<file path="src/rtl/reward_scheduler_if.sv">
// Bundle between the reward scheduler and its neighbours: packet filter inputs,
// timer controls and the enable/done handshake towards the reward packer.
interface reward_scheduler_if #(
    parameter int WORD_WIDTH = 16
);
    logic                  en;
    logic                  pkt_valid;
    logic [2:0]            fPacketType;
    logic [WORD_WIDTH-1:0] fHopsFromCH;
    logic                  iAmDestination;
    logic                  role;
    logic                  send_req;
    logic                  cf_start;
    logic                  hb_clear;
    logic                  reward_done;
    logic                  rew_en;
    logic [3:0]            rew_fbtype;
    logic [WORD_WIDTH-1:0] rew_hops;
    logic                  busy;
    logic                  hb_lock;
    logic [WORD_WIDTH-1:0] timeout_val;
    logic                  timeout_type;
    logic [6:0]            pending;

    modport master (
        output en, pkt_valid, fPacketType, fHopsFromCH, iAmDestination, role,
               send_req, cf_start, hb_clear, reward_done,
        input  rew_en, rew_fbtype, rew_hops, busy, hb_lock, timeout_val,
               timeout_type, pending
    );

    modport slave (
        input  en, pkt_valid, fPacketType, fHopsFromCH, iAmDestination, role,
               send_req, cf_start, hb_clear, reward_done,
        output rew_en, rew_fbtype, rew_hops, busy, hb_lock, timeout_val,
               timeout_type, pending
    );
endinterface

</file>
<file path="src/rtl/reward_scheduler.sv">
// Collects packet- and timer-triggered pack requests and hands them one at a time,
// lowest FBType first, to the reward packer through an enable/done handshake.
module reward_scheduler #(
    parameter int WORD_WIDTH   = 16,
    parameter int TIMEOUT_INIT = 10,
    parameter int MAX_INV_HOPS = 4
) (
    input  logic           clk,
    input  logic           nrst,
    reward_scheduler_if.slave bus
);
    typedef enum logic {S_IDLE, S_WAIT} state_t;

    state_t                state, state_next;
    logic [6:0]            pending_q;
    logic                  hb_lock_q;
    logic [WORD_WIDTH-1:0] inv_hops;
    logic                  role_d;
    logic                  running;
    logic [WORD_WIDTH-1:0] timeout_val_q;
    logic                  timeout_type_q;
    logic                  rew_en_q;
    logic [3:0]            rew_fbtype_q;
    logic [WORD_WIDTH-1:0] rew_hops_q;
    logic                  busy_q;

    logic                  hb_hit;
    logic                  inv_hit;
    logic                  expire;
    logic [6:0]            set_mask;
    logic [6:0]            clear_mask;
    logic                  grant_ok;
    logic [2:0]            grant_idx;

    always_comb begin
        // A clear in the same cycle reopens the lock for this HB, which then re-locks it
        hb_hit  = bus.pkt_valid && (bus.fPacketType == 3'b000) && (!hb_lock_q || bus.hb_clear);
        inv_hit = bus.pkt_valid && (bus.fPacketType == 3'b010)
                  && (bus.fHopsFromCH < WORD_WIDTH'(MAX_INV_HOPS)) && !pending_q[1];
        expire  = running && bus.en && !bus.cf_start && (timeout_val_q == WORD_WIDTH'(1));

        set_mask = {bus.send_req,
                    expire && timeout_type_q,
                    bus.role && !role_d,
                    bus.pkt_valid && bus.iAmDestination,
                    expire && !timeout_type_q,
                    inv_hit,
                    hb_hit};

        grant_idx = 3'd0;
        for (int i = 6; i >= 0; i--) begin
            if (pending_q[i]) grant_idx = 3'(i);
        end
        grant_ok   = (state == S_IDLE) && bus.en && (|pending_q);
        clear_mask = grant_ok ? (7'b1 << grant_idx) : 7'b0;

        state_next = state;
        case (state)
            S_IDLE: if (grant_ok) state_next = S_WAIT;
            S_WAIT: if (bus.reward_done) state_next = S_IDLE;
            default: state_next = S_IDLE;
        endcase
    end

    always_ff @(posedge clk) begin
        if (!nrst) begin
            state          <= S_IDLE;
            pending_q      <= '0;
            hb_lock_q      <= 1'b0;
            inv_hops       <= '0;
            role_d         <= 1'b0;
            running        <= 1'b0;
            timeout_val_q  <= '0;
            timeout_type_q <= 1'b0;
            rew_en_q       <= 1'b0;
            rew_fbtype_q   <= 4'hF;
            rew_hops_q     <= '0;
            busy_q         <= 1'b0;
        end else begin
            state     <= state_next;
            pending_q <= (pending_q & ~clear_mask) | set_mask;
            role_d    <= bus.role;

            if (hb_hit)            hb_lock_q <= 1'b1;
            else if (bus.hb_clear) hb_lock_q <= 1'b0;

            if (inv_hit) inv_hops <= bus.fHopsFromCH + WORD_WIDTH'(1);

            // Count holds at zero once stopped, so it never underflows
            if (bus.cf_start) begin
                timeout_val_q  <= WORD_WIDTH'(TIMEOUT_INIT);
                timeout_type_q <= bus.role;
                running        <= 1'b1;
            end else if (running && bus.en) begin
                if (timeout_val_q <= WORD_WIDTH'(1)) begin
                    timeout_val_q <= '0;
                    running       <= 1'b0;
                end else begin
                    timeout_val_q <= timeout_val_q - WORD_WIDTH'(1);
                end
            end

            rew_en_q <= grant_ok;
            if (grant_ok) begin
                rew_fbtype_q <= {1'b0, grant_idx};
                rew_hops_q   <= (grant_idx == 3'd1) ? inv_hops : '0;
                busy_q       <= 1'b1;
            end else if ((state == S_WAIT) && bus.reward_done) begin
                rew_fbtype_q <= 4'hF;
                busy_q       <= 1'b0;
            end
        end
    end

    assign bus.rew_en       = rew_en_q;
    assign bus.rew_fbtype   = rew_fbtype_q;
    assign bus.rew_hops     = rew_hops_q;
    assign bus.busy         = busy_q;
    assign bus.hb_lock      = hb_lock_q;
    assign bus.timeout_val  = timeout_val_q;
    assign bus.timeout_type = timeout_type_q;
    assign bus.pending      = pending_q;
endmodule

</file>
<file path="src/flat_wrapper.sv">
// flat-port wrapper written by rule: the top's interface ports become plain ports
module reward_scheduler_flat 
#(
    parameter int WORD_WIDTH   = 16,
    parameter int TIMEOUT_INIT = 10,
    parameter int MAX_INV_HOPS = 4
)
  (clk, nrst, bus_en, bus_pkt_valid, bus_fPacketType, bus_fHopsFromCH, bus_iAmDestination, bus_role, bus_send_req, bus_cf_start, bus_hb_clear, bus_reward_done, bus_rew_en, bus_rew_fbtype, bus_rew_hops, bus_busy, bus_hb_lock, bus_timeout_val, bus_timeout_type, bus_pending);
  reward_scheduler_if #(.WORD_WIDTH(WORD_WIDTH)) bus_i ();
  input  logic clk;
  input  logic nrst;
  input wire logic [$bits(bus_i.en)-1:0] bus_en;
  input wire logic [$bits(bus_i.pkt_valid)-1:0] bus_pkt_valid;
  input wire logic [$bits(bus_i.fPacketType)-1:0] bus_fPacketType;
  input wire logic [$bits(bus_i.fHopsFromCH)-1:0] bus_fHopsFromCH;
  input wire logic [$bits(bus_i.iAmDestination)-1:0] bus_iAmDestination;
  input wire logic [$bits(bus_i.role)-1:0] bus_role;
  input wire logic [$bits(bus_i.send_req)-1:0] bus_send_req;
  input wire logic [$bits(bus_i.cf_start)-1:0] bus_cf_start;
  input wire logic [$bits(bus_i.hb_clear)-1:0] bus_hb_clear;
  input wire logic [$bits(bus_i.reward_done)-1:0] bus_reward_done;
  output wire logic [$bits(bus_i.rew_en)-1:0] bus_rew_en;
  output wire logic [$bits(bus_i.rew_fbtype)-1:0] bus_rew_fbtype;
  output wire logic [$bits(bus_i.rew_hops)-1:0] bus_rew_hops;
  output wire logic [$bits(bus_i.busy)-1:0] bus_busy;
  output wire logic [$bits(bus_i.hb_lock)-1:0] bus_hb_lock;
  output wire logic [$bits(bus_i.timeout_val)-1:0] bus_timeout_val;
  output wire logic [$bits(bus_i.timeout_type)-1:0] bus_timeout_type;
  output wire logic [$bits(bus_i.pending)-1:0] bus_pending;
  assign bus_i.en = bus_en;
  assign bus_i.pkt_valid = bus_pkt_valid;
  assign bus_i.fPacketType = bus_fPacketType;
  assign bus_i.fHopsFromCH = bus_fHopsFromCH;
  assign bus_i.iAmDestination = bus_iAmDestination;
  assign bus_i.role = bus_role;
  assign bus_i.send_req = bus_send_req;
  assign bus_i.cf_start = bus_cf_start;
  assign bus_i.hb_clear = bus_hb_clear;
  assign bus_i.reward_done = bus_reward_done;
  assign bus_rew_en = bus_i.rew_en;
  assign bus_rew_fbtype = bus_i.rew_fbtype;
  assign bus_rew_hops = bus_i.rew_hops;
  assign bus_busy = bus_i.busy;
  assign bus_hb_lock = bus_i.hb_lock;
  assign bus_timeout_val = bus_i.timeout_val;
  assign bus_timeout_type = bus_i.timeout_type;
  assign bus_pending = bus_i.pending;
  reward_scheduler #(.WORD_WIDTH(WORD_WIDTH), .TIMEOUT_INIT(TIMEOUT_INIT), .MAX_INV_HOPS(MAX_INV_HOPS)) u_core (.clk(clk), .nrst(nrst), .bus(bus_i));
endmodule
</file>
<file path="config.mk">
export PLATFORM = ihp-sg13g2
export DESIGN_NAME = reward_scheduler_flat
export DESIGN_NICKNAME = d
export VERILOG_FILES = /design/src/rtl/reward_scheduler_if.sv /design/src/rtl/reward_scheduler.sv /design/src/flat_wrapper.sv
export SDC_FILE = /design/constraint.sdc
export NUM_CORES = 1
export LEC_CHECK = 0
export BUFFER_PORTS_ARGS = -buffer_cell sg13g2_buf_2
export CAP_MARGIN = 10
export CORE_MARGIN = 18
export CORE_UTILIZATION = 55
export DETAILED_ROUTE_END_ITERATION = 10
export PLACE_DENSITY = 0.92
export SYNTH_ARGS = -nofsm -noshare
export SYNTH_HDL_FRONTEND = slang
export SYNTH_SLANG_ARGS = --single-unit
</file>
<file path="constraint.sdc">
create_clock -name clk -period 2.5 [get_ports clk]
set_clock_uncertainty 0.15 [all_clocks]
set_input_delay 0.625 -clock clk [delete_from_list [all_inputs] [get_ports clk]]
set_output_delay 0.625 -clock clk [all_outputs]
set_load 0.02 [all_outputs]
</file>
# == Word-level counts from Yosys, hierarchy flattened ==
# Cells that the tools add are included.
# totals
in_bits,29
out_inout_bits,47
reg_bits,66
# classes
order_cmp,2
bitwise_logic,5
addsub,2
mux,24
shift,1
n_reduce_logical,29
n_eq_ne,3
# ops
op,count
16-bit 2-to-1 mux,2
3-bit 2-to-1 mux,7
"16-bit by 1-bit adder with 16-bit output, second input constant",1
"16-bit by 1-bit == test with 1-bit output, second input constant",1
"16-bit by 1-bit less-or-equal comparator with 1-bit output, second input constant",1
"16-bit by 3-bit less-than comparator with 1-bit output, second input constant",1
4-bit 2-to-1 mux,4
"16-bit by 1-bit subtractor with 16-bit output, second input constant",1
1-bit logical AND,15
1-bit 2-to-1 mux,9
2-bit nonzero test,4
7-bit AND,1
7-bit 2-to-1 mux,1
7-bit NOT,1
7-bit bitwise OR,1
7-bit OR reduction,1
"1-bit by 3-bit << shifter with 7-bit output, first input constant",1
1-bit logical NOT,5
"3-bit by 1-bit == test with 1-bit output, second input constant",1
"3-bit by 2-bit == test with 1-bit output, second input constant",1
3-bit logical NOT,1
1-bit NOT,2
1-bit one-hot mux with 2 select lines,1
2-bit AND reduction,1
other kinds (2),2

# == Logic depth before layout (Yosys ltp) ==
# Gate-level depths: netlist of run 1.
# depth
word_depth,12
mapped_depth,6

# == Least setup slack after synthesis of run 1 ==
# Ideal clock, no wire load.
# synth_timing
path_kind,input -> register
startpoint,input port bus_fHopsFromCH[3]
endpoint,register u_core.inv_hops[7]
cell_stages,6
required_ns,2.233
setup_slack_ns,0.926
t_arrival_ns,1.307
n_path_buf,2
setup_ns,0.117
cell_sequence,or4_1 nor4_2 nand4_1 buf_4 buf_4 and3_1
# synth_via
elab_chain_cells,3
elab_cells_between_ends,4
# synth_lines
item,line_no,source
from (decl),flat_wrapper.sv:15,input wire logic [$bits(bus_i.fHopsFromCH)-1:0] bus_fHopsFromCH;
16-bit by 3-bit less-than comparator with 1-bit output,reward_scheduler.sv:39,&& (bus.fHopsFromCH < WORD_WIDTH'(MAX_INV_HOPS)) && !pending_q[1];
1-bit logical AND (2 in a row),reward_scheduler.sv:39,
to (signal assigned),reward_scheduler.sv:87,if (inv_hit) inv_hops <= bus.fHopsFromCH + WORD_WIDTH'(1);
to (decl),reward_scheduler.sv:17,logic [WORD_WIDTH-1:0] inv_hops;
# Several ways; a longest one is shown, not always the timed one.
# A chain may end at the register's enable or synchronous reset.

# == Worst setup path in the final report of run 1 ==
# layout_timing
startpoint,input port bus_fHopsFromCH[3]
endpoint,register u_core.inv_hops[0]
# layout_via
elab_chain_cells,3
# layout_lines
item,line_no
16-bit by 3-bit less-than comparator with 1-bit output,reward_scheduler.sv:39
1-bit logical AND (2 in a row),reward_scheduler.sv:39
# Every way passes these cells.

==> results.json, run 1 <==
{
  "status": "finished with violations",
  "violations": "max-fanout violations",
  "start_kind": "input port",
  "tritoncts": "built",
  "final_common_cell": "buf_2",
  "ios": 76,
  "critPathTopFamily": "simple AND/OR/NAND/NOR gates",
  "area_growth_pct": 28.19,
  "setup_tns_ps": 0,
  "r2r_cells": 5,
  "die_x_um": 135.9,
  "critPathKind": "input port to register",
  "finalCriticalPeriod_ps": 1678,
  "finalHoldViolCount": 0,
  "n_antenna_cell": 0,
  "p_total_uw": 2417,
  "critical_path.max_stage_delay_ps": 320,
  "cts_root_buffer": "buf_4",
  "crit_cells": 6,
  "cts_post_setup_buffers_inserted": 0,
  "start_util": 0.5622,
  "post-route-util": 0.7207,
  "critPathSlowestCell": "nand4_1",
  "mostFrequentLayoutCells": "buf_2 (75), dfrbpq_1 (66), tiehi (66), nor2_1 (37)",
  "numCtsBuffers": 17,
  "dpl.hpwl_mm": 8.629,
  "rsz0062_at_grt": "no",
  "synth-seq-cells": 66,
  "crit_required_ps": 2560,
  "drv_fanout": 1,
  "power_density_mw_per_mm2": 343.5,
  "ys_seq_area_frac": 0.5890,
  "p_leak_uw": 0.2150,
  "portBuffers": 75,
  "grt_pass1_vias": 2541,
  "timing.rr.start": "u_core.bus.timeout_val[4]$_SDFFE_PP0P_",
  "htree_levels": 4,
  "grt_max_degree": 17,
  "antenna_left": 0,
  "row_count": 26,
  "setup_violations": 0,
  "fin_area_mm2": 0.007038,
  "fillers": 427,
  "maxCapViolations": 0,
  "nets": 477,
  "firstDrtPassIters": 4,
  "layout-drive-gt1-share": 0.2109,
  "cts_resized": 0,
  "rr_endpoint": "u_core.bus.timeout_val[9]$_SDFFE_PP0P_",
  "gp_congestion": 0.4895,
  "taps": 0,
  "viasPerCell": 5.596,
  "vias": 2574,
  "hold_class": "register to register",
  "overflow": 0,
  "postSynthCellCount": 288,
  "tightest_slew_ps": 368.6,
  "slew_violations": 0,
  "slew_headroom": 0.8530,
  "wl_per_cell_um": 23.92,
  "ff2ff_setup_slack_ps": 840,
  "hold_ws_ps": 129.5,
  "crit_path_end_kind": "register",
  "antenna_found_initial": 0,
  "arrival_ps": 1740,
  "period_share": 0.6711,
  "dieHeight_um": 135.9,
  "grt_pass1_wl_mm": 17.09,
  "syn_area_per_cell_um2": 19.06,
  "peakVddDrop_mv": 3.159,
  "yosysWarnings": 1,
  "clock.fmax_ghz": 0.5960,
  "drt-initial-drc-count": 242,
  "wl_mm": 11.00,
  "grtUsageTotal": 0.08690,
  "core_area_mm2": 0.009765,
  "netlist-cell-type-count": 32,
  "crit_start": "bus_fHopsFromCH[3]",
  "syn-cell-area_mm2": 0.005490,
  "drc": 0,
  "hold_buffers": 0,
  "cts_buffer_depth": 2,
  "clock_latency_ps": 330,
  "crit_chain": "buf_2, or4_1, nor4_2, nand4_1, buf_1, mux2_1",
  "placed_area_mm2": 0.006570,
  "cts.clk_slew.worst_paths_ps": 30,
  "cp_num_buf_inv": 2,
  "dieArea_mm2": 0.01847,
  "crit_end": "u_core.inv_hops[0]$_SDFFE_PN0P_",
  "path_max_fanout": 8,
  "cts_sinks": 66
}
[synthesized netlist by cell type]
library cell / number / area, um^2
or2_1: 5 / 45.36
and2_1: 9 / 81.65
tiehi: 1 / 7.258
a22oi_1: 17 / 184.4
buf_4: 6 / 87.09
buf_8: 2 / 47.17
xnor2_1: 7 / 101.6
nand3b_1: 6 / 76.20
a221oi_1: 2 / 29.03
nand2b_1: 5 / 45.36
dfrbpq_1: 66 / 3233
nor4_2: 3 / 65.32
nand2_1: 13 / 94.35
nor2_2: 1 / 10.89
nand4_1: 2 / 21.77
nor3_2: 1 / 16.33
o21ai_1: 21 / 190.5
nor3_1: 4 / 36.29
or3_1: 6 / 76.20
mux2_1: 3 / 54.43
buf_1: 7 / 50.80
nor4_1: 9 / 97.98
and3_1: 13 / 165.1
nand3_1: 6 / 54.43
nor2b_1: 3 / 27.22
inv_1: 7 / 38.10
a21o_1: 1 / 12.70
a21oi_1: 15 / 136.1
nor2_1: 37 / 268.5
buf_2: 2 / 18.14
xor2_1: 2 / 29.03
or4_1: 6 / 87.09
[kinds of logic after synthesis]
| group | Yosys count | synth area share |
|---|---|---|
| multiplexers | 3 | 0.009915 |
| buffers and inverters | 24 | 0.04396 |
| flip-flops | 66 | 0.5890 |
| XOR/XNOR | 9 | 0.02380 |
| AO/OA/AOI/OAI | 56 | 0.1007 |
| AND/OR/NAND/NOR | 129 | 0.2314 |
| other | 1 | 0.001322 |
[layout make-up]
type	count	area, um^2	share of cell area
tie	66	479.0	0.06806
clock buffer	17	391.9	0.05568
clock inverter	14	76.20	0.01083
multi-input combinational	197	2009	0.2854
timing repair buffer	93	811.0	0.1152
sequential	66	3233	0.4594
inverter	7	38.10	0.005414
[per-layer routing]
layer   vias up  GRT usage  routed length (um)
Metal1     1342          -                   -
Metal2     1149     0.2628                6492
Metal3       83     0.1044                3918
Metal4        0  0.0002584                 590
Metal5        -          0                   0
[how the worst min path moves through the flow]
stage | cells after the start | slack (ps) | end | start
finish | 1 | 130 | u_core.inv_hops[6]$_SDFFE_PN0P_ | u_core.inv_hops[6]$_SDFFE_PN0P_
detailed placement | 1 | 120 | u_core.inv_hops[6]$_SDFFE_PN0P_ | u_core.inv_hops[6]$_SDFFE_PN0P_
global placement | 2 | 120 | u_core.bus.timeout_val[15]$_SDFFE_PP0P_ | u_core.bus.timeout_val[15]$_SDFFE_PP0P_
CTS | 1 | 130 | u_core.inv_hops[6]$_SDFFE_PN0P_ | u_core.inv_hops[6]$_SDFFE_PN0P_
global route | 1 | 140 | u_core.inv_hops[15]$_SDFFE_PN0P_ | u_core.inv_hops[15]$_SDFFE_PN0P_
floorplan | 1 | 110 | u_core.inv_hops[10]$_SDFFE_PN0P_ | u_core.inv_hops[10]$_SDFFE_PN0P_
[metrics by stage]
step / setup WS, ps / std cells
6_report: 822.2 / 460
5_1_grt: 665.1 / 460
4_1_cts: 816.2 / 460
3_5_place_dp: 510.4 / 429
3_3_place_gp: 607.7 / 429
2_1_floorplan: 926.1 / 353
[registers in the layout, summed over array words and instances (netlist names), 4 cells and up]
name	cells
u_core.bus.rew_hops	16
u_core.bus.timeout_val	16
u_core.inv_hops	16
u_core.bus.pending	7
u_core.bus.rew_fbtype	4
[power by group]
group	internal, uW	switching [uW]
Clock	498	310
Sequential	1450	13.7
Combinational	53.2	92.8
Total	2000	416
Power figures use the tool's default switching activity.
==> run 2, diff against run 1 <==
CORE_UTILIZATION = 54   (was 55)
PLACE_DENSITY = 0.91   (was 0.92)
clock period = 1.75 ns   (was 2.5 ns; I/O delays follow)
==> results.json, run 2 (synthesized netlist as in run 1, its figures left out) <==
{
  "drv_fanout": 1,
  "numCtsBuffers": 17,
  "slew_headroom": 0.8276,
  "crit_start": "u_core.bus.pending[0]$_SDFF_PN0_",
  "hold_class": "input port to register",
  "core_area_mm2": 0.009859,
  "cts_buffer_depth": 2,
  "period_share": 0.9586,
  "timing.rr.start": "u_core.bus.pending[0]$_SDFF_PN0_",
  "area_growth_pct": 29.02,
  "grt_pass1_vias": 2616,
  "dieArea_mm2": 0.01872,
  "portBuffers": 75,
  "tightest_slew_ps": 432.2,
  "maxCapViolations": 0,
  "crit_required_ps": 1810,
  "antenna_left": 0,
  "row_count": 26,
  "firstDrtPassIters": 4,
  "dieHeight_um": 136.8,
  "hold_ws_ps": 123.2,
  "wl_per_cell_um": 23.64,
  "status": "finished with violations",
  "htree_levels": 4,
  "crit_end": "u_core.bus.rew_hops[9]$_SDFFE_PN0P_",
  "final_common_cell": "buf_2",
  "cts_post_setup_buffers_inserted": 0,
  "cts.clk_slew.worst_paths_ps": 30,
  "overflow": 0,
  "ff2ff_setup_slack_ps": 70,
  "r2r_cells": 5,
  "die_x_um": 136.8,
  "layout-drive-gt1-share": 0.2103,
  "gp_congestion": 0.5017,
  "arrival_ps": 1740,
  "drt-initial-drc-count": 221,
  "viasPerCell": 5.667,
  "hold_buffers": 0,
  "start_util": 0.5569,
  "finalCriticalPeriod_ps": 1678,
  "n_antenna_cell": 0,
  "clock.fmax_ghz": 0.5961,
  "path_max_fanout": 8,
  "critPathKind": "register to register",
  "grt_max_degree": 17,
  "power_density_mw_per_mm2": 486.9,
  "nets": 483,
  "slew_violations": 0,
  "p_total_uw": 3449,
  "ios": 76,
  "rr_endpoint": "u_core.bus.rew_hops[9]$_SDFFE_PN0P_",
  "violations": "max-fanout violations",
  "cts_root_buffer": "buf_4",
  "wl_mm": 11.01,
  "taps": 0,
  "mostFrequentLayoutCells": "buf_2 (76), dfrbpq_1 (66), tiehi (66), nor2_1 (37), buf_1 (23)",
  "start_kind": "register",
  "setup_tns_ps": 0,
  "holdCritStartpoint": "bus_role",
  "crit_path_end_kind": "register",
  "dpl.hpwl_mm": 8.742,
  "peakVddDrop_mv": 5.610,
  "drc": 0,
  "antenna_found_initial": 0,
  "grt_pass1_wl_mm": 17.29,
  "dp.cells": 435,
  "setup_violations": 0,
  "cts_sinks": 66,
  "grtUsageTotal": 0.08309,
  "clock_latency_ps": 330,
  "rsz0062_at_grt": "no",
  "finalHoldViolCount": 0,
  "stdcell_count": 466,
  "tritoncts": "built",
  "vias": 2641,
  "cts_resized": 0,
  "p_leak_uw": 0.2138,
  "post-route-util": 0.7184
}
-- run 2: worst max-delay path, cell delays in order, from the launching register on --
cell and delay [ps]:
dfrbpq_1 240, or4_1 290, o21ai_1 390, buf_1 260, a22oi_1 150, nor2_1 70
-- run 2: where the power goes --
part | total [uW] | internal, uW | switching, uW
registers | 2090 | 2070 | 19.6
clock network | 1150 | 712 | 435
logic | 212 | 78.6 | 134
total | 3450 | 2860 | 588
-- run 2: worst min path at each step --
| stage | to | slack, ps | depth (start not counted) |
|---|---|---|---|
| 2_1_floorplan | u_core.inv_hops[10]$_SDFFE_PN0P_ | 110 | 1 |
| 3_3_place_gp | u_core.inv_hops[8]$_SDFFE_PN0P_ | 120 | 1 |
| 3_5_place_dp | u_core.inv_hops[4]$_SDFFE_PN0P_ | 130 | 1 |
| 4_1_cts | u_core.role_d$_SDFF_PN0_ | 110 | 2 |
| 5_1_grt | u_core.role_d$_SDFF_PN0_ | 100 | 2 |
| 6_report | u_core.role_d$_SDFF_PN0_ | 120 | 2 |
-- run 2: routing by layer --
layer,wire [um],up-vias,GRT usage
Metal1,-,1351,-
Metal2,6438,1194,0.2389
Metal3,4064,96,0.1093
Metal4,512,0,0.001728
Metal5,0,-,0
-- run 2: area by class of cell --
cell class	count	area, um^2
flip-flops and latches	66	3233
fillers	456	2776
multi-input cells	197	2009
repair buffers	99	856.4
tie cells	66	479.0
clock buffers	17	391.9
clock inverters	14	76.20
inverters	7	38.10
-- run 2: through the flow --
stage / setup slack, ps / cell area [um^2]
floorplan: 363.6 / 5962
global placement: 174.4 / 6615
detailed placement: 115.3 / 6615
CTS: 74.09 / 7083
global route: 7.197 / 7083
finish: 72.49 / 7083
==> run 3, diff against run 2 <==
CORE_MARGIN = 30   (was 18)
==> results.json, run 3 (synthesized netlist as in run 1, its figures left out) <==
{
  "n_antenna_cell": 0,
  "die_x_um": 160.8,
  "taps": 0,
  "firstDrtPassIters": 4,
  "antenna_left": 0,
  "cts_post_setup_buffers_inserted": 0,
  "mostFrequentLayoutCells": "buf_2 (77), dfrbpq_1 (66), tiehi (66), nor2_1 (37)",
  "htree_levels": 4,
  "clock_latency_ps": 330,
  "dieArea_mm2": 0.02587,
  "slew_headroom": 0.8868,
  "p_leak_uw": 0.2139,
  "drt-initial-drc-count": 198,
  "clock.fmax_ghz": 0.6400,
  "cts_sinks": 66,
  "cts.clk_slew.worst_paths_ps": 30,
  "antenna_found_initial": 0,
  "critPathSlowestCell": "or4_1",
  "portBuffers": 75,
  "peakVddDrop_mv": 4.221,
  "dieHeight_um": 160.8,
  "wl_per_cell_um": 25.44,
  "seq_area_mm2": 0.003233,
  "power_density_mw_per_mm2": 487.9,
  "fillers": 464,
  "area_growth_pct": 28.65,
  "core_area_mm2": 0.009859,
  "viasPerCell": 5.600,
  "critical_path.max_stage_delay_ps": 310,
  "slew_violations": 0,
  "tightest_slew_ps": 283.7,
  "setup_tns_ps": 0,
  "cts_root_buffer": "buf_4",
  "grtUsageTotal": 0.06281,
  "row_count": 26,
  "drv_fanout": 1,
  "drc": 0,
  "overflow": 0,
  "vias": 2593,
  "path_max_fanout": 8,
  "violations": "max-fanout violations",
  "crit_required_ps": 1800,
  "nets": 480,
  "critPathTopFamily": "compound AO/OA/AOI/OAI gates",
  "grt_pass1_wl_mm": 17.95,
  "cts_buffer_depth": 2,
  "grt_max_degree": 17,
  "rsz0062_at_grt": "no",
  "ios": 76,
  "wl_mm": 11.78,
  "finalHoldViolCount": 0,
  "grt_pass1_vias": 2589,
  "gp_congestion": 0.5128,
  "cp_num_buf_inv": 1,
  "start_kind": "register",
  "critPathKind": "register to register",
  "hold_class": "register to register",
  "layout-drive-gt1-share": 0.2138,
  "start_util": 0.5569,
  "finalCriticalPeriod_ps": 1563,
  "maxCapViolations": 0,
  "status": "finished with violations",
  "tritoncts": "built",
  "setup_violations": 0,
  "fin_ws_ps": 187.4,
  "place_ws_ps": 79.04,
  "crit_chain": "or4_1, o21ai_1, buf_1, a22oi_1, nor2_1",
  "arrival_ps": 1610,
  "period_share": 0.8929,
  "numCtsBuffers": 17,
  "hold_buffers": 0,
  "dpl.hpwl_mm": 9.390,
  "final_common_cell": "buf_2",
  "cts_resized": 0,
  "crit_path_end_kind": "register",
  "multiInputGateArea_mm2": 0.002009
}
==> run 3: cell types whose count changed in the layout (fill, tap and decap cells not counted) <==
cell,change
buf_2,+1
buf_1,-4
==> run 3: cell type report <==
cell class	count	share of cell area
Sequential cell	66	0.4577
Multi-Input combinational cell	197	0.2844
Timing Repair Buffer	96	0.1184
Tie cell	66	0.06781
Clock buffer	17	0.05548
Clock inverter	14	0.01079
Inverter	7	0.005394
==> run 3: final timing paths <==
path	startpoint	endpoint	slack, ps	cells after the start
max	u_core.bus.pending[0]$_SDFF_PN0_	u_core.bus.rew_hops[10]$_SDFFE_PN0P_	190	5
min reg2reg	u_core.inv_hops[5]$_SDFFE_PN0P_	u_core.inv_hops[5]$_SDFFE_PN0P_	130	1
max reg2reg	u_core.bus.pending[0]$_SDFF_PN0_	u_core.bus.rew_hops[10]$_SDFFE_PN0P_	190	5
min	u_core.inv_hops[5]$_SDFFE_PN0P_	u_core.inv_hops[5]$_SDFFE_PN0P_	130	1
==> run 3: per-stage QoR <==
step,utilization,hold WS [ps],total power [uW],area (um^2),cells
2_1_floorplan,-,109.3,2249,5962,353
3_3_place_gp,0.6689,119.8,2309,6595,432
4_1_cts,0.7164,122.1,3458,7063,463
3_5_place_dp,0.6689,121.6,2317,6595,432
6_report,0.7164,128.2,3446,7063,463
5_1_grt,0.7164,111.7,3543,7063,463
==> run 3: layer usage <==
layer / routed length (um) / share of wire / vias to the layer above / GRT usage
Metal2: 7219 / 0.61 / 1176 / 0.1839
Metal4: 311 / 0.026 / 0 / 0.0005190
Metal3: 4248 / 0.36 / 71 / 0.07912
Metal1: - / - / 1346 / -
Metal5: 0 / 0 / - / 0
==> run 3: power breakdown <==
part | internal, uW | switching, uW
clock | 711 | 432
sequential | 2070 | 18.8
combinational | 78.5 | 135
total | 2860 | 586
